<file path="src/rtl/debug_pkg.sv">
// debug_pkg: shared definitions for the external-debug CSR block.
// Holds CSR addresses, debug cause encodings (shared with debug_controller),
// dcsr/mcontrol field positions, the step-FSM state type and the helpers
// that assemble the architectural read views of dcsr and mcontrol.
package debug_pkg;

  // CSR addresses
  localparam logic [11:0] CSR_TSELECT   = 12'h7A0;
  localparam logic [11:0] CSR_TDATA1    = 12'h7A1;
  localparam logic [11:0] CSR_TDATA2    = 12'h7A2;
  localparam logic [11:0] CSR_DCSR      = 12'h7B0;
  localparam logic [11:0] CSR_DPC       = 12'h7B1;
  localparam logic [11:0] CSR_DSCRATCH0 = 12'h7B2;
  localparam logic [11:0] CSR_DSCRATCH1 = 12'h7B3;

  // Debug cause encodings
  localparam logic [2:0] CAUSE_NONE    = 3'd0;
  localparam logic [2:0] CAUSE_EBREAK  = 3'd1;
  localparam logic [2:0] CAUSE_TRIGGER = 3'd2;
  localparam logic [2:0] CAUSE_HALTREQ = 3'd3;
  localparam logic [2:0] CAUSE_STEP    = 3'd4;

  // dcsr field positions
  localparam int DCSR_EBREAKM   = 15;
  localparam int DCSR_STEP      = 2;
  localparam int DCSR_CAUSE_LSB = 6;

  // mcontrol field positions
  localparam int MC_DMODE      = 27;
  localparam int MC_ACTION_LSB = 12;
  localparam int MC_M          = 6;
  localparam int MC_EXECUTE    = 2;

  // Trigger array is sized to the architectural maximum so tselect can
  // index it without width games; unused slots read as zero.
  localparam int TRIG_MAX = 4;
  localparam int TSEL_W   = 2;

  typedef enum logic [1:0] {
    STEP_IDLE  = 2'd0,
    STEP_ARMED = 2'd1,
    STEP_FIRE  = 2'd2
  } step_state_e;

  // dcsr read view: xdebugver=4, prv=3 (M-mode), everything else zero.
  function automatic logic [31:0] dcsr_pack(input logic ebreakm,
                                            input logic [2:0] cause,
                                            input logic step);
    dcsr_pack = {4'd4, 12'd0, ebreakm, 6'd0, cause, 3'd0, step, 2'b11};
  endfunction

  // mcontrol read view: type=2, action is 0 or 1 only.
  function automatic logic [31:0] mcontrol_pack(input logic dmode,
                                                input logic action_one,
                                                input logic m,
                                                input logic execute);
    mcontrol_pack = {4'd2, dmode, 11'd0, 3'd0, action_one, 5'd0, m, 3'd0,
                     execute, 2'd0};
  endfunction

endpackage

</file>
<file path="src/rtl/debug_trigger.sv">
// debug_trigger: one mcontrol execute-address trigger.
// Ports:
//   clk_i, rst_i          clock, synchronous active-high reset
//   debug_mode_i          core halted; unlocks dmode-owned triggers
//   tdata1_we_i/2_we_i    write strobes already qualified by tselect
//   wdata_i               CSR write data
//   pc_i                  PC under comparison
//   tdata1_o/tdata2_o     read views
//   match_o               execute match on pc_i (unqualified by valid/mode)
module debug_trigger
  import debug_pkg::*;
#(
  parameter int XLEN = 32
) (
  input  logic            clk_i,
  input  logic            rst_i,
  input  logic            debug_mode_i,
  input  logic            tdata1_we_i,
  input  logic            tdata2_we_i,
  input  logic [XLEN-1:0] wdata_i,
  input  logic [XLEN-1:0] pc_i,
  output logic [XLEN-1:0] tdata1_o,
  output logic [XLEN-1:0] tdata2_o,
  output logic            match_o
);

  logic            dmode_q;
  logic            action_one_q;  // action field is stored as a single 0/1 flag
  logic            m_q;
  logic            execute_q;
  logic [XLEN-1:0] tdata2_q;
  logic            locked_s;

  // A debugger-owned trigger cannot be touched by M-mode software.
  assign locked_s = dmode_q & ~debug_mode_i;

  // Trigger configuration registers with lock-qualified writes.
  always_ff @(posedge clk_i) begin
    if (rst_i) begin
      dmode_q      <= 1'b0;
      action_one_q <= 1'b0;
      m_q          <= 1'b0;
      execute_q    <= 1'b0;
      tdata2_q     <= '0;
    end else begin
      if (tdata1_we_i && !locked_s) begin
        dmode_q      <= wdata_i[MC_DMODE];
        // Unsupported actions collapse to 0 (raise breakpoint exception).
        action_one_q <= (wdata_i[MC_ACTION_LSB +: 4] == 4'd1);
        m_q          <= wdata_i[MC_M];
        execute_q    <= wdata_i[MC_EXECUTE];
      end
      if (tdata2_we_i && !locked_s) begin
        tdata2_q <= wdata_i;
      end
    end
  end

  assign tdata1_o = XLEN'(mcontrol_pack(dmode_q, action_one_q, m_q, execute_q));
  assign tdata2_o = tdata2_q;
  assign match_o  = execute_q & m_q & action_one_q & (pc_i == tdata2_q);

endmodule

</file>
<file path="src/rtl/debug_csr_unit.sv">
// debug_csr_unit: RISC-V external-debug CSRs plus mcontrol triggers.
// Ports:
//   clk_i, rst_i        clock, synchronous active-high reset
//   csr_we_i/addr/wdata CSR write port; csr_rdata_o is the combinational read
//   pc_i, pc_valid_i    instruction at the trigger-compare stage
//   retire_i            one instruction committed
//   debug_mode_i        core halted in debug mode
//   save_dpc_i, debug_cause_i  capture pc_i into dpc and cause into dcsr
//   dret_i              leaving debug mode; arms single-step when dcsr.step=1
//   dpc_o, ebreakm_o    resume PC and dcsr.ebreakm
//   trigger_match_o     enabled trigger hits pc_i this cycle
//   single_step_o       step request to debug_controller
module debug_csr_unit
  import debug_pkg::*;
#(
  parameter int N_TRIGGERS = 2,
  parameter int XLEN       = 32
) (
  input  logic            clk_i,
  input  logic            rst_i,
  input  logic            csr_we_i,
  input  logic [11:0]     csr_addr_i,
  input  logic [XLEN-1:0] csr_wdata_i,
  output logic [XLEN-1:0] csr_rdata_o,
  input  logic [XLEN-1:0] pc_i,
  input  logic            pc_valid_i,
  input  logic            retire_i,
  input  logic            debug_mode_i,
  input  logic            save_dpc_i,
  input  logic [2:0]      debug_cause_i,
  input  logic            dret_i,
  output logic [XLEN-1:0] dpc_o,
  output logic            ebreakm_o,
  output logic            trigger_match_o,
  output logic            single_step_o
);

  logic              ebreakm_q;
  logic              step_q;
  logic [2:0]        cause_q;
  logic [XLEN-1:0]   dpc_q;
  logic [XLEN-1:0]   dscratch0_q;
  logic [XLEN-1:0]   dscratch1_q;
  logic [TSEL_W-1:0] tselect_q;
  step_state_e       step_state_q;
  step_state_e       step_state_d;

  logic              dbg_we_s;
  logic [XLEN-1:0]   tdata1_s [TRIG_MAX];
  logic [XLEN-1:0]   tdata2_s [TRIG_MAX];
  logic [TRIG_MAX-1:0] match_s;

  // Debug-only registers accept writes only while halted.
  assign dbg_we_s = csr_we_i & debug_mode_i;

  // dcsr, dpc, dscratch and tselect registers.
  always_ff @(posedge clk_i) begin
    if (rst_i) begin
      ebreakm_q   <= 1'b0;
      step_q      <= 1'b0;
      cause_q     <= CAUSE_NONE;
      dpc_q       <= '0;
      dscratch0_q <= '0;
      dscratch1_q <= '0;
      tselect_q   <= '0;
    end else begin
      if (dbg_we_s && (csr_addr_i == CSR_DCSR)) begin
        ebreakm_q <= csr_wdata_i[DCSR_EBREAKM];
        step_q    <= csr_wdata_i[DCSR_STEP];
      end
      // Hardware capture has priority over a same-cycle software dpc write.
      if (save_dpc_i) begin
        dpc_q   <= {pc_i[XLEN-1:1], 1'b0};
        cause_q <= debug_cause_i;
      end else if (dbg_we_s && (csr_addr_i == CSR_DPC)) begin
        dpc_q   <= {csr_wdata_i[XLEN-1:1], 1'b0};
      end
      if (dbg_we_s && (csr_addr_i == CSR_DSCRATCH0)) begin
        dscratch0_q <= csr_wdata_i;
      end
      if (dbg_we_s && (csr_addr_i == CSR_DSCRATCH1)) begin
        dscratch1_q <= csr_wdata_i;
      end
      // Out-of-range selections are dropped so tselect always names a trigger.
      if (csr_we_i && (csr_addr_i == CSR_TSELECT) &&
          (csr_wdata_i < XLEN'(N_TRIGGERS))) begin
        tselect_q <= csr_wdata_i[TSEL_W-1:0];
      end
    end
  end

  for (genvar i = 0; i < TRIG_MAX; i++) begin : g_trig
    if (i < N_TRIGGERS) begin : g_on
      logic sel_s;
      assign sel_s = csr_we_i && (tselect_q == TSEL_W'(i));
      debug_trigger #(.XLEN(XLEN)) u_trig (
        .clk_i        (clk_i),
        .rst_i        (rst_i),
        .debug_mode_i (debug_mode_i),
        .tdata1_we_i  (sel_s && (csr_addr_i == CSR_TDATA1)),
        .tdata2_we_i  (sel_s && (csr_addr_i == CSR_TDATA2)),
        .wdata_i      (csr_wdata_i),
        .pc_i         (pc_i),
        .tdata1_o     (tdata1_s[i]),
        .tdata2_o     (tdata2_s[i]),
        .match_o      (match_s[i])
      );
    end else begin : g_off
      assign tdata1_s[i] = '0;
      assign tdata2_s[i] = '0;
      assign match_s[i]  = 1'b0;
    end
  end

  // Combinational CSR read mux; unmapped addresses read zero.
  always_comb begin
    csr_rdata_o = '0;
    case (csr_addr_i)
      CSR_TSELECT:   csr_rdata_o = XLEN'(tselect_q);
      CSR_TDATA1:    csr_rdata_o = tdata1_s[tselect_q];
      CSR_TDATA2:    csr_rdata_o = tdata2_s[tselect_q];
      CSR_DCSR:      csr_rdata_o = XLEN'(dcsr_pack(ebreakm_q, cause_q, step_q));
      CSR_DPC:       csr_rdata_o = dpc_q;
      CSR_DSCRATCH0: csr_rdata_o = dscratch0_q;
      CSR_DSCRATCH1: csr_rdata_o = dscratch1_q;
      default:       csr_rdata_o = '0;
    endcase
  end

  // Step FSM state register.
  always_ff @(posedge clk_i) begin
    if (rst_i) begin
      step_state_q <= STEP_IDLE;
    end else begin
      step_state_q <= step_state_d;
    end
  end

  // Step FSM next state: dret re-decides from dcsr.step regardless of state.
  always_comb begin
    step_state_d = step_state_q;
    if (dret_i) begin
      step_state_d = step_q ? STEP_ARMED : STEP_IDLE;
    end else begin
      case (step_state_q)
        STEP_IDLE: step_state_d = STEP_IDLE;
        STEP_ARMED: begin
          if (retire_i && !debug_mode_i) begin
            step_state_d = STEP_FIRE;
          end else begin
            step_state_d = STEP_ARMED;
          end
        end
        STEP_FIRE: begin
          if (debug_mode_i) begin
            step_state_d = STEP_IDLE;
          end else begin
            step_state_d = STEP_FIRE;
          end
        end
        default: step_state_d = STEP_IDLE;
      endcase
    end
  end

  assign single_step_o   = (step_state_q == STEP_FIRE);
  assign dpc_o           = dpc_q;
  assign ebreakm_o       = ebreakm_q;
  assign trigger_match_o = pc_valid_i & ~debug_mode_i & (|match_s);

endmodule
</file>
<file path="config.mk">
export PLATFORM = ihp-sg13g2
export DESIGN_NAME = debug_csr_unit
export DESIGN_NICKNAME = d
export VERILOG_FILES = /design/src/rtl/debug_pkg.sv /design/src/rtl/debug_trigger.sv /design/src/rtl/debug_csr_unit.sv
export SDC_FILE = /design/constraint.sdc
export NUM_CORES = 1
export LEC_CHECK = 0
export BUFFER_PORTS_ARGS = -buffer_cell sg13g2_buf_2
export CAP_MARGIN = 0
export CORE_AREA = 35 35 218 221
export CTS_BUF_LIST = sg13g2_buf_4
export DETAILED_ROUTE_END_ITERATION = 8
export DIE_AREA = 0 0 253 256
export GPL_ROUTABILITY_DRIVEN = 0
export PLACE_DENSITY_LB_ADDON = 0.2
export SLEW_MARGIN = 20
export SYNTH_ARGS = -nofsm -noshare
export SYNTH_HDL_FRONTEND = slang
export SYNTH_HIERARCHICAL = 1
export SYNTH_SLANG_ARGS = --single-unit
</file>
<file path="constraint.sdc">
create_clock -name clk_i -period 2.9 [get_ports clk_i]
set_input_delay 0 -clock clk_i [delete_from_list [all_inputs] [get_ports clk_i]]
set_output_delay 0 -clock clk_i [all_outputs]
set_load 0.02 [all_outputs]
</file>
---- Yosys cells after proc, flatten, opt, wreduce, memory -nomap -nowiden ----
Index checks and enable logic that the tools add are counted.
word-level totals
  flip-flop bits (word level) ............. 176
  bits in latches ......................... 0
  memory bits (writable) .................. 0
  bits in read-only memories .............. 0
  bits of input ports ..................... 87
  output and inout port bits .............. 67
  word-level logic and storage cells ...... 83
  memories ................................ 0
operators by class
  add/sub/neg operators ................... 0
  $mul .................................... 0
  divide/modulo/power cells ............... 0
  $lt $le $gt $ge ......................... 2
  eq/ne operators ......................... 13
  shift-type cells ........................ 0
  multiplexer cells ....................... 14
  bitwise logic cells ..................... 13
  reduce and logical (&&, ||, !) cells .... 23
operators with widths
  kind                                                                    count
  32-bit one-hot mux with 7 select lines                                  1
  32-bit two-way mux                                                      6
  32-bit binary-select mux with 2-bit select                              2
  12-bit by 11-bit == test with 1-bit output (second input constant)      7
  32-bit == test                                                          2
  32-bit by 2-bit < comparator with 1-bit output (second input constant)  1
  1-bit logical AND                                                       17
  1-bit bitwise AND                                                       11
  2-bit two-way mux                                                       3
  2-bit by 1-bit == test with 1-bit output (second input constant)        2
  4-bit by 1-bit == test with 1-bit output (second input constant)        1
  2-bit one-hot mux with 2 select lines                                   1
  3-bit greater-or-equal comparator (second input constant)               1
  1-bit logical NOT                                                       3
  2-bit inverter with 3-bit output                                        1
  2-bit == test (second input constant)                                   1
  2-bit logical NOT                                                       1
  2-bit nonzero test                                                      1
  2-bit OR reduction                                                      1
  1-bit two-way mux                                                       1
  1-bit inverter                                                          1

---- Longest topological paths before layout ----
Gate-level depths: netlist (run 1).
  depth after elaboration ................. 5
  depth in mapped cells ................... 12
  depth with buffers taken out ............ 8

---- Modules after synthesis ----
The synthesis (run 1) kept the hierarchy.
modules (own cells, without submodules)
  module          instances  cells an instance  area an instance (µm²)  sequential area each (µm²)
  debug_csr_unit  1          870                13272.0                 5094.8
  debug_trigger   2          238                4105.9                  1763.6

---- Worst setup path after synthesis (run 1) ----
Ideal clock, no wire load.
  kind .................................... register to register
  start point ............................. register tselect_q[0]
  end point ............................... register g_trig[0].g_on.u_trig.action_one_q
  library setup time ...................... 126 ps
  data arrival time ....................... 1220 ps
  required time ........................... 2774 ps
  setup slack ............................. 1554 ps
  cell stages (with the launch flop) ...... 8
  path buffers ............................ 3
  clock period less this slack ............ 1346 ps
  path through ............................ dfrbpq_1 > buf_1 > buf_2 > buf_1 > nor4_1 > nand2_2 > or4_1 > a21oi_1
between the ends
  longest elaborated chain between the ends .. 4
RTL lines
  item                      RTL line               text
  start: declaration        debug_csr_unit.sv:44   logic [TSEL_W-1:0] tselect_q;
  start signal: assignment  debug_csr_unit.sv:87   tselect_q <= csr_wdata_i[TSEL_W-1:0];
  2-bit logical NOT         debug_csr_unit.sv:95   assign sel_s = csr_we_i && (tselect_q == TSEL_W'(i));
  1-bit logical AND         debug_csr_unit.sv:95
  1-bit logical AND         debug_csr_unit.sv:100  .tdata1_we_i (sel_s && (csr_addr_i == CSR_TDATA1)),
  1-bit logical AND         debug_trigger.sv:46    if (tdata1_we_i && !locked_s) begin
  end signal: assignment    debug_trigger.sv:49    action_one_q <= (wdata_i[MC_ACTION_LSB +: 4] == 4'd1);
  end: declaration          debug_trigger.sv:28    logic action_one_q;
No other way between the ends.
A chain may end at the register's enable or synchronous reset.

---- Worst setup path after layout (run 1) ----
  start point ............................. input csr_addr_i[0]
  end point ............................... output csr_rdata_o[19]
between the ends
  longest elaborated chain between the ends .. 2
  elaborated cells between the ends (all ways) .. 8
  those cells by class .................... eq/ne (7); mux (1)
RTL lines
  item                                        RTL line               text
  start: declaration                          debug_csr_unit.sv:22   input logic [11:0] csr_addr_i,
  12-bit by 11-bit == test with 1-bit output  debug_csr_unit.sv:118  case (csr_addr_i)
  32-bit one-hot mux with 7 select lines *    debug_csr_unit.sv:118
  end: declaration                            debug_csr_unit.sv:24   output logic [XLEN-1:0] csr_rdata_o,
Mark *: on every way between the ends. The rest lies on a longest branch, timed or not.

==> qor.yml, run 1 <==
floorplan:
  tapcell.inserted: 0
  die_area_um2: 64800
  die-height_um: 256
  floorplan.die.width_um: 253
  fp-row-count: 48
  coreArea_um2: 33200
  floorplan.io_pins: 154
  initial_core_util: 0.648
global_route:
  first_global_vias: 11000
  global_route.usage.total: 0.114
  globalRoute.totalOverflow: 0
  wire_length_of_the_first_global_routing_pass_um: 84600
  grt_antenna_before_repair: 0
  largest_net_degree_at_the_start_of_global_routing: 17
yosys:
  syn-mean-instance-area_um2: 16.0
  synthesis.yosys.warnings: 5
  synthDominantAreaCellType: "sg13g2_dfrbpq_1"
  synthesis.instances: 1346
  sequential_share_of_the_synthesized_area: 0.401
  syn-cell-area_um2: 21500
  synth_largest_type_area_fraction: 0.401
  count_of_state_elements_after_synthesis: 176
  yosysUniqueCellTypes: 36
  synth.area.top_cells: "sg13g2_dfrbpq_1 (40%), sg13g2_a21oi_2 (10%), sg13g2_nand2_2 (6.3%), sg13g2_nand2_1 (5.3%), sg13g2_a21oi_1 (4.9%)"
critical_path:
  timing.critical_path.mode_cell: "sg13g2_buf_1"
  critPathRequiredTime_ps: 2900
  crit_path_top_delay_cell: "sg13g2_dlygate4sd3_1"
  timing.critical_path.cells: "dlygate4sd3_1 > buf_2 > buf_1 > inv_1 > nand2_1 > nor4_2 > buf_1 > buf_1 > buf_1 > a22oi_1 > o21ai_1 > buf_2"
  cp-start-kind: "input pin"
  cpPeakStageDelay_ps: 370
  setup.worst_path.end_class: "output pin"
  arrival_ps: 2240
  timing.setup.critical_path_class: "input pin to output pin"
  critical_path_peak_fanout: 8
drt:
  post-route-drc-count: 0
  detail_route.wl_per_cell_um: 30.8
  totalWireLength_um: 56700
  metal3_routed_wl_um: 24500
  wl_metal4_um: 3750
  vias: 11000
  routedLengthmetal2_um: 28500
  ant_nets: 0
  drt_pass1_iterations: 5
  detail_route.vias_per_cell: 5.96
  detailedRoute.firstIterationViolations: 912
run_status:
  violations: "fanout limit"
  outcome: "finished with violations"
power_and_ir_drop:
  power.combinational.fraction: 0.092
  power.share.sequential: 0.656
  switchingPower_mw: 0.932
  clock_power_share: 0.252
  worst_ir_drop_vdd_mv: 2.96
  power_per_cell_area_nw_per_um2: 195
  total_leakage_power_nw: 612
  internal_power_mw: 4.13
  total_power_mw: 5.06
  power_switching_share: 0.184
sta:
  max_slew_margin: 0.731
  final-setup-viol-count: 0
  fmaxAchievable_mhz: 446
  worst_pin_slew_ps: 675
  period_minus_slack_ps: 2240
  finalWorstSetupSlack_ps: 657
  final_max_slew_viols: 0
  post-route-period-util: 0.773
  clock_skew_ps: 13.6
  final-hold-violation-count: 0
  rsz0062_at_grt: "no"
  drv_fanout: 1
  timing.setup.tns_ps: 0
cells_and_area:
  final_core_utilization: 0.780
  syn2layout_area_growth_pct: 20.5
  finalInstanceArea_um2: 25900
  n_antenna_cell: 0
  layout-drive-gt1-share: 0.271
  nets: 1914
placement:
  place_worst_setup_slack_ps: 960
  place_area_um2: 23600
  port-buffer-count: 152
  detailed_place_hpwl_um: 43900
flow_run:
  drv_cap: 0
clock_network:
  numCtsBuffers: 49
  clk_latency_ps: 410
  tritoncts: "built"
  clock_tree.root_cell: "sg13g2_buf_4"
  ctsResizeCount: 0
  clkSlewWorstSetupHoldPaths_ps: 50
  clock_path_buffers: 3
  cts_hold_repair.buffers: 92
  cts_max_level: 5
  number_of_buffers_inserted_by_post_cts_setup_repair: 0
  clock-sinks: 176
min_path:
  hold_path.class: "input pin to flop"
-- routing by layer --
metal,track usage,vias to the layer above,part of all wire
Metal5,0,-,0.00039
Metal2,0.281,5045,0.50
Metal3,0.176,527,0.43
Metal1,-,5399,-
Metal4,0.00998,9,0.066
-- sequential cells by signal, summed over array words and instances, names as in the netlist --
register / cells
cause_q: 3
step_q: 1
dpc_o: 31
ebreakm_o: 1
dscratch0_q: 32
g_trig.g_on.u_trig/tdata2_o: 64
g_trig.g_on.u_trig/dmode_q: 2
g_trig.g_on.u_trig/action_one_q: 2
step_state_q: 2
g_trig.g_on.u_trig/m_q: 2
g_trig.g_on.u_trig/execute_q: 2
dscratch1_q: 32
tselect_q: 2
-- power by group through the flow --
stage               clock [mW]  combinational [mW]  sequential [mW]
floorplan                    0               0.191             3.38
global placement             0               0.361             3.37
detailed placement           0               0.366             3.37
CTS                       1.27               0.446             3.32
global route              1.37               0.498             3.32
finish                    1.28               0.463             3.32
-- final timing paths --
check / start / endpoint / slack [ps] / cells after the start
max reg2reg: tselect_q[0]$_SDFFE_PP0P_ / g_trig[1].g_on.u_trig/tdata2_o[24]$_SDFFE_PP0P_ / 1080 / 8
min: debug_mode_i / dscratch0_q[1]$_SDFFE_PP0P_ / 40 / 5
max: csr_addr_i[0] / csr_rdata_o[19] / 660 / 12
min reg2reg: dscratch0_q[23]$_SDFFE_PP0P_ / dscratch0_q[23]$_SDFFE_PP0P_ / 310 / 2
-- through the flow --
step	instances	hold WS (ps)
after floorplan	1573	59.4
after global placement	1684	144
after detailed placement	1684	149
after CTS	1841	24.2
after global routing	1841	23.8
final	1841	43.7
-- cells by family (layout without fill, tap and decap cells) --
| logic type | Yosys count | in the layout | share of synthesized area |
|---|---|---|---|
| other | 6 | 233 | 0.00203 |
| buffers and inverters | 232 | 500 | 0.103 |
| multiplexers | 63 | 63 | 0.0579 |
| AND/OR/NAND/NOR | 412 | 412 | 0.184 |
| flip-flops | 176 | 176 | 0.401 |
| XOR/XNOR | 64 | 64 | 0.0432 |
| AO/OA/AOI/OAI | 393 | 393 | 0.209 |
-- area by class of cell --
cell class | count | area, µm²
clock buffer | 49 | 711
multi-input combinational | 932 | 10600
inverter | 64 | 348
sequential | 176 | 8620
tie | 233 | 1690
timing repair buffer | 371 | 3820
fill | 1411 | 7290
clock inverter | 16 | 87.1
-- worst max-delay path: cells and delay by family --
family	cells	cell delay (ps)
buf+inv	8	1630
simple gates	2	440
compound gates	2	180
-- cell usage in the layout, fill, tap and decap left out --
cell type,n
sg13g2_a21oi_1,116
sg13g2_a21oi_2,150
sg13g2_a22oi_1,60
sg13g2_and2_1,34
sg13g2_and3_1,1
sg13g2_and4_1,2
sg13g2_buf_1,121
sg13g2_buf_2,157
sg13g2_buf_4,50
sg13g2_dfrbpq_1,176
sg13g2_dlygate4sd3_1,92
sg13g2_inv_1,80
sg13g2_mux2_1,58
sg13g2_mux4_1,5
sg13g2_nand2_1,158
sg13g2_nand2_2,124
sg13g2_nand2b_1,12
sg13g2_nand2b_2,2
sg13g2_nand3_1,10
sg13g2_nand3b_1,2
sg13g2_nand4_1,6
sg13g2_nor2_1,8
sg13g2_nor2b_1,5
sg13g2_nor3_1,2
sg13g2_nor3_2,5
sg13g2_nor4_1,18
sg13g2_nor4_2,11
sg13g2_o21ai_1,67
sg13g2_or2_1,3
sg13g2_or3_1,5
sg13g2_or4_1,4
sg13g2_tiehi,178
sg13g2_tielo,55
sg13g2_xnor2_1,8
sg13g2_xor2_1,56
-- Yosys cell counts --
cell             number
sg13g2_xnor2_1        8
sg13g2_buf_2         25
sg13g2_tiehi          3
sg13g2_buf_4          5
sg13g2_nor2_1         8
sg13g2_nor2b_1        5
sg13g2_nor3_2         5
sg13g2_or2_1          3
sg13g2_nand4_1        6
sg13g2_mux4_1         5
sg13g2_and2_1        34
sg13g2_tielo          3
sg13g2_inv_1         64
sg13g2_nor4_1        18
sg13g2_buf_8         20
sg13g2_dfrbpq_1     176
sg13g2_and3_1         1
sg13g2_mux2_1        58
sg13g2_nor3_1         2
sg13g2_o21ai_1       67
sg13g2_a22oi_1       60
sg13g2_and4_1         2
sg13g2_nand2_1      158
sg13g2_a21oi_1      116
sg13g2_buf_1        112
sg13g2_nand2_2      124
sg13g2_nand2b_2       2
sg13g2_a21oi_2      150
sg13g2_nand3b_1       2
sg13g2_nand2b_1      12
sg13g2_or3_1          5
sg13g2_nand3_1       10
sg13g2_buf_16         6
sg13g2_nor4_2        11
sg13g2_xor2_1        56
sg13g2_or4_1          4
No activity file was read; power rests on OpenSTA's default activity.
==> run 2: changes to the inputs <==
ABC_AREA = 1   (was not set)
CORE_AREA = 35 35 223 226   (was 35 35 218 221)
DIE_AREA = 0 0 258 261   (was 0 0 253 256)
clock period = 2.2 ns   (was 2.9 ns; I/O delays follow)
==> run 2 against run 1 <==
  * The run still ends with fanout limit unresolved
  * Sequential share of layout area rose by 1.3 points
  * Non-clock buffer count down 22
  * Utilization decreased by 6.4 points
  * Global-route usage shrank 0.091 points
  * Combinational power is 24% higher
  * Clock power up 33%
  * Critical path depth is 2 lower
  * First-iteration DRC count rose by 0.88%
  * Synthesized cell count grew 14%
  * Setup slack got worse by 430 ps
  * Register-to-register slack got worse by 490 ps
  * Largest power group unchanged
  * Highest routed layer unchanged
==> qor.yml, run 2 <==
clock_network:
  numCtsBuffers: 49  # unchanged
  number_of_buffers_inserted_by_post_cts_setup_repair: 0  # unchanged
  cts_max_level: 5  # unchanged
  clock_path_buffers: 3  # unchanged
  clock_tree.root_cell: "sg13g2_buf_4"  # unchanged
  clock-sinks: 176  # unchanged
  tritoncts: "built"  # unchanged
  clkSlewWorstSetupHoldPaths_ps: 50  # about the same
  clk_latency_ps: 410  # about the same
yosys:
  count_of_state_elements_after_synthesis: 176  # unchanged
  synth.area.top_cells: "sg13g2_dfrbpq_1 (41%), sg13g2_nor2_1 (9.5%), sg13g2_nand2_1 (6.6%), sg13g2_a21oi_1 (5.4%), sg13g2_o21ai_1 (4.9%)"  # was sg13g2_dfrbpq_1 (40%), sg13g2_a21oi_2 (10%), sg13g2_nand2_2 (6.3%), sg13g2_nand2_1 (5.3%), sg13g2_a21oi_1 (4.9%)
  yosysUniqueCellTypes: 32  # was 36
  synthesis.instances: 1539  # was 1,346
  sequential_share_of_the_synthesized_area: 0.415  # was 0.401
  syn-cell-area_um2: 20800  # was 21,500 µm²
  post_synth_most_frequent_cells: "sg13g2_nor2_1 (271), sg13g2_nand2_1 (190), sg13g2_dfrbpq_1 (176)"  # was sg13g2_dfrbpq_1 (176), sg13g2_nand2_1 (158), sg13g2_a21oi_2 (150)
  synthesis.yosys.warnings: 5  # unchanged
  synthDominantAreaCellType: "sg13g2_dfrbpq_1"  # unchanged
  yosys.cell_count.top_type: "sg13g2_nor2_1"  # was sg13g2_dfrbpq_1
  syn-mean-instance-area_um2: 13.5  # was 16.0 µm²
  postSynth.topFlopCell: "sg13g2_dfrbpq_1"  # unchanged
  synth_largest_type_area_fraction: 0.415  # was 0.401
placement:
  dp.cells: 1884  # was 1,684
  port-buffer-count: 152  # unchanged
  detailed_place_hpwl_um: 47100  # was 43,900 µm
sta:
  drv_fanout: 1  # unchanged
  worst_pin_slew_ps: 393  # was 675 ps
  hold_slack_ps: 31.1  # was 43.7 ps
  timing.setup.tns_ps: 0  # unchanged
  period_minus_slack_ps: 1970
  rsz0062_at_grt: "no"  # unchanged
  final_max_slew_viols: 0  # unchanged
  post-route-period-util: 0.897
  final-hold-violation-count: 0  # unchanged
  clock_skew_ps: 10.9  # was 13.6 ps
  final-setup-viol-count: 0  # unchanged
  fmaxAchievable_mhz: 507
  max_slew_margin: 0.843  # was 0.731
critical_path:
  timing.setup.critical_path_class: "flop to output pin"  # was input pin to output pin
  setup.worst_path.end_class: "output pin"  # unchanged
  cp-start-kind: "flop"  # was input pin
  critical_path_peak_fanout: 8  # unchanged
  critPathRequiredTime_ps: 2200  # was 2900 ps
  arrival_ps: 1970  # was 2240 ps
flow_run:
  drv_cap: 0  # unchanged
global_route:
  wire_length_of_the_first_global_routing_pass_um: 86000  # was 84,600 µm
  largest_net_degree_at_the_start_of_global_routing: 17  # unchanged
  first_global_vias: 11400  # was 11,000
  globalRoute.totalOverflow: 0  # unchanged
  global_route.usage.total: 0.113  # was 0.114
  grt_antenna_before_repair: 0  # unchanged
floorplan:
  die-height_um: 261  # was 256 µm
  coreArea_um2: 34800  # was 33,200 µm²
  floorplan.die.width_um: 258  # was 253 µm
  floorplan.io_pins: 154  # unchanged
  fp-row-count: 49  # was 48
  tapcell.inserted: 0  # unchanged
  die_area_um2: 67300  # was 64,800 µm²
  initial_core_util: 0.598  # was 0.648
cells_and_area:
  largest_reg_flops: 64  # unchanged
  n_antenna_cell: 0  # unchanged
  most-common-layout-cells: "sg13g2_nor2_1 (270), sg13g2_nand2_1 (190), sg13g2_tiehi (178)"  # was sg13g2_tiehi (178), sg13g2_dfrbpq_1 (176), sg13g2_nand2_1 (158)
  nets: 2097  # was 1,914
  fillers: 1707  # was 1,411
  syn2layout_area_growth_pct: 19.9  # was 20.5%
  layout-drive-gt1-share: 0.145  # was 0.271
  layout.cells.most_common: "sg13g2_nor2_1"  # was sg13g2_tiehi
  stdcell_count: 2024  # was 1,841
power_and_ir_drop:
  power_per_cell_area_nw_per_um2: 267  # was 195 nW/µm²
  total_leakage_power_nw: 739  # was 612 nW
  worst_ir_drop_vdd_mv: 5.72  # was 2.96 mV
drt:
  detail_route.wl_per_cell_um: 29.0  # was 30.8 µm
  vias: 11800  # was 11,000
  metal3_routed_wl_um: 27500  # was 24,500 µm
  wl_metal4_um: 4030  # was 3750 µm
  post-route-drc-count: 0  # unchanged
  ant_nets: 0  # unchanged
  detail_route.vias_per_cell: 5.82  # was 5.96
  routedLengthmetal2_um: 27000  # was 28,500 µm
  drt_pass1_iterations: 5  # unchanged
  detailedRoute.firstIterationViolations: 920  # was 912
  totalWireLength_um: 58600  # was 56,700 µm
min_path:
  hold_path.class: "input pin to flop"  # unchanged
run_status:
  violations: "fanout limit"  # unchanged
  outcome: "finished with violations"  # unchanged
run 2: worst max-delay path: stages, from the launching register on:
cell	delay, ps
sg13g2_dfrbpq_1	200
sg13g2_inv_1	60
sg13g2_nor2_1	210
sg13g2_buf_2	220
sg13g2_buf_1	190
sg13g2_buf_1	210
sg13g2_nand2_1	90
sg13g2_o21ai_1	120
sg13g2_a22oi_1	120
sg13g2_nand3_1	60
sg13g2_buf_2	100
run 2: logic make-up (layout without fill, tap and decap cells):
group | after synthesis | count (layout) | share of synthesized area
AND/OR/NAND/NOR | 707 | 707 | 0.284
AO/OA/AOI/OAI | 316 | 316 | 0.145
buffers and inverters | 301 | 559 | 0.129
flip-flops | 176 | 176 | 0.415
XOR/XNOR | 22 | 22 | 0.0154
multiplexers | 11 | 11 | 0.00960
other | 6 | 233 | 0.00210
run 2: through the flow:
stage          worst slack [ps]  total power, mW  cell area (µm²)   util
6_report                    226             6.65            24900  0.717
5_1_grt                    25.3             6.83            24900  0.717
4_1_cts                     174             6.62            24900  0.716
3_5_place_dp                513             4.91            22900  0.658
3_3_place_gp                506             4.91            22900  0.658
2_1_floorplan               960             4.71            22400      -
run 2: layer usage:
layer / global-route usage / vias up / part of all wire
Metal3: 0.191 / 590 / 0.47
Metal4: 0.00439 / 14 / 0.069
Metal5: 0 / - / 0.0014
Metal2: 0.262 / 5360 / 0.46
Metal1: - / 5820 / -
run 2: final cells by class:
| cell class | instances | area (µm²) | area share |
|---|---|---|---|
| clock buffer | 49 | 711 | 0.0286 |
| clock inverter | 16 | 87.1 | 0.00350 |
| inverter | 145 | 869 | 0.0349 |
| multi-input combinational | 1056 | 9440 | 0.379 |
| sequential | 176 | 8620 | 0.346 |
| tie | 233 | 1690 | 0.0679 |
| timing repair buffer | 349 | 3490 | 0.140 |
run 2: power by group:
group | total, mW | internal [mW] | switching (mW)
clock network | 1.70 | 0.838 | 0.859
logic | 0.573 | 0.230 | 0.343
registers | 4.38 | 4.36 | 0.0229
total | 6.65 | 5.43 | 1.22
run 2: timing repair:
item,4_1_cts,5_1_grt
setup endpoints to repair,0,5
hold endpoints to repair,170,1
hold buffers,74,1
resized for setup,0,2
run 2: path summary, 6_finish.rpt:
check / start / endpoint / slack (ps) / cells past startpoint
setup / recovery: tselect_q[0]$_SDFFE_PP0P_ / csr_rdata_o[19] / 230 / 10
hold / removal: pc_i[19] / dpc_o[19]$_SDFFE_PP0P_ / 30 / 5
setup reg to reg: tselect_q[1]$_SDFFE_PP0P_ / g_trig[0].g_on.u_trig/tdata2_o[25]$_SDFFE_PP0P_ / 590 / 8
hold reg to reg: g_trig[1].g_on.u_trig/tdata2_o[10]$_SDFFE_PP0P_ / g_trig[1].g_on.u_trig/tdata2_o[10]$_SDFFE_PP0P_ / 310 / 2
==> run 3: changes to the inputs <==
CELL_PAD_IN_SITES_DETAIL_PLACEMENT = 1   (was not set)
CELL_PAD_IN_SITES_GLOBAL_PLACEMENT = 1   (was not set)
CORE_AREA = 20 20 232 235   (was 35 35 223 226)
DIE_AREA = 0 0 252 255   (was 0 0 258 261)
==> run 3 against run 2 <==
  * The run still ends with fanout limit unresolved
  * Largest cell class unchanged
  * Clock power barely moved
  * Clock skew rose by 3.1 ps
  * Non-clock buffer count rose by 6
  * Die area fell by 4.6%
==> qor.yml, run 3 (synthesis gave the netlist of run 2 again) <==
placement:
  detailed_place_hpwl_um: 51200  # was 47,100 µm
  port-buffer-count: 152  # unchanged
critical_path:
  critPathRequiredTime_ps: 2200  # about the same
  cp-start-kind: "flop"  # unchanged
  critical_path_peak_fanout: 8  # unchanged
  setup.worst_path.end_class: "output pin"  # unchanged
  r2r.worst_path.cells: 7  # was 8
  r2r_setup_slack_ps: 450  # was 590 ps
  arrival_ps: 2080  # was 1970 ps
  timing.setup.critical_path_class: "flop to output pin"  # unchanged
clock_network:
  clkSlewWorstSetupHoldPaths_ps: 50  # about the same
  cts_max_level: 5  # unchanged
  tritoncts: "built"  # unchanged
  clock_path_buffers: 3  # unchanged
  clk_latency_ps: 410  # about the same
  clock-sinks: 176  # unchanged
  number_of_buffers_inserted_by_post_cts_setup_repair: 0  # unchanged
  clock_tree.root_cell: "sg13g2_buf_4"  # unchanged
  numCtsBuffers: 49  # unchanged
global_route:
  global_route.usage.total: 0.131  # was 0.113
  globalRoute.totalOverflow: 0  # unchanged
  grt_antenna_before_repair: 0  # unchanged
  largest_net_degree_at_the_start_of_global_routing: 17  # unchanged
  first_global_vias: 12100  # was 11,400
  wire_length_of_the_first_global_routing_pass_um: 94500  # was 86,000 µm
floorplan:
  initial_core_util: 0.464  # was 0.598
  die_area_um2: 64300  # was 67,300 µm²
  floorplan.die.width_um: 252  # was 258 µm
  die-height_um: 255  # was 261 µm
  fp-row-count: 56  # was 49
  coreArea_um2: 44800  # was 34,800 µm²
  tapcell.inserted: 0  # unchanged
  floorplan.io_pins: 154  # unchanged
sta:
  post-route-period-util: 0.945  # was 0.897
  max_slew_margin: 0.802  # was 0.843
  worst_pin_slew_ps: 496  # was 393 ps
  clock_skew_ps: 14.0  # was 10.9 ps
  final-hold-violation-count: 0  # unchanged
  fmaxAchievable_mhz: 481  # was 507 MHz
  drv_fanout: 1  # unchanged
  final_max_slew_viols: 0  # unchanged
  period_minus_slack_ps: 2080  # was 1970 ps
  rsz0062_at_grt: "no"  # unchanged
  timing.setup.tns_ps: 0  # unchanged
  final-setup-viol-count: 0  # unchanged
drt:
  detail_route.vias_per_cell: 5.71  # was 5.82
  wl_metal4_um: 2230  # was 4030 µm
  detail_route.wl_per_cell_um: 31.7  # was 29.0 µm
  vias: 11600  # was 11,800
  detailedRoute.firstIterationViolations: 602  # was 920
  drt_pass1_iterations: 5  # unchanged
  ant_nets: 0  # unchanged
  post-route-drc-count: 0  # unchanged
  routedLengthmetal2_um: 32400  # was 27,000 µm
  metal3_routed_wl_um: 29800  # was 27,500 µm
  totalWireLength_um: 64400  # was 58,600 µm
power_and_ir_drop:
  power_per_cell_area_nw_per_um2: 268  # was 267 nW/µm²
  worst_ir_drop_vdd_mv: 6.26  # was 5.72 mV
  total_power_mw: 6.69  # was 6.65 mW
  total_leakage_power_nw: 1130  # was 739 nW
flow_run:
  drv_cap: 0  # unchanged
run_status:
  outcome: "finished with violations"  # unchanged
  violations: "fanout limit"  # unchanged
cells_and_area:
  most-common-layout-cells: "sg13g2_nor2_1 (271), sg13g2_nand2_1 (190), sg13g2_tiehi (178)"  # was sg13g2_nor2_1 (270), sg13g2_nand2_1 (190), sg13g2_tiehi (178)
  largest_reg_flops: 64  # unchanged
  final_core_utilization: 0.556  # was 0.717
  layout.cells.most_common: "sg13g2_nor2_1"  # unchanged
  syn2layout_area_growth_pct: 19.9  # about the same
  nets: 2103  # was 2,097
  n_antenna_cell: 0  # unchanged
  layout-drive-gt1-share: 0.146  # was 0.145
min_path:
  hold_path.class: "input pin to flop"  # unchanged
  min_path_cells: 5  # unchanged
## run 3: cell types whose count changed in the layout (fill, tap and decap cells not counted)
cell,previous run,this run
sg13g2_nor2_2,10,9
sg13g2_nor2_1,270,271
sg13g2_dlygate4sd3_1,75,71
sg13g2_buf_1,119,126
sg13g2_buf_2,155,158
## run 3: area by class of cell
type,instances,area (µm²)
clock inverter,16,87.1
inverter,145,869
multi-input combinational,1056,9430
sequential,176,8620
tie,233,1690
fill,3360,19900
timing repair buffer,355,3510
clock buffer,49,711
## run 3: routing by layer
metal   global-route usage  share of wire
Metal5                   0        0.00056
Metal4             0.00340          0.035
Metal3               0.216           0.46
Metal2               0.316           0.50
## run 3: path summary, 6_finish.rpt
check                                                   from                                          to
worst max register to register     tselect_q[1]$_SDFFE_PP0P_  g_trig[0].g_on.u_trig/dmode_q$_SDFFE_PP0P_
worst min register to register  dscratch0_q[18]$_SDFFE_PP0P_                dscratch0_q[18]$_SDFFE_PP0P_
worst max-delay path               tselect_q[1]$_SDFFE_PP0P_                             csr_rdata_o[11]
worst min-delay path                                csr_we_i  g_trig[1].g_on.u_trig/dmode_q$_SDFFE_PP0P_
## run 3: what timing repair did
item                                    in CTS  in global routing
hold endpoints to repair                   165                  1
hold buffers                                70                  1
gates resized for setup                      0                  2
endpoints found under the setup margin       0                  1
## run 3: power by group
| part | internal (mW) | switching (mW) |
|---|---|---|
| sequential | 4.36 | 0.0251 |
| clock | 0.839 | 0.880 |
| combinational | 0.228 | 0.360 |
## run 3: per-stage QoR
stage	hold WS (ps)	instance area, µm²	setup WS [ps]	instances
6_report	6.74	24900	121	2030
5_1_grt	5.86	24900	15.2	2030
4_1_cts	5.69	24900	124	2029
3_5_place_dp	144	23000	573	1894
3_3_place_gp	137	23000	548	1894
2_1_floorplan	58.5	22400	960	1766
## run 3: worst max-delay path: stages, from the launching register on
cell and delay [ps]:
sg13g2_dfrbpq_1 210, sg13g2_nor2_1 270, sg13g2_buf_1 270, sg13g2_buf_1 180
sg13g2_a22oi_1 180, sg13g2_nor3_1 240, sg13g2_a21oi_1 90, sg13g2_nand3_1 90
sg13g2_buf_2 120
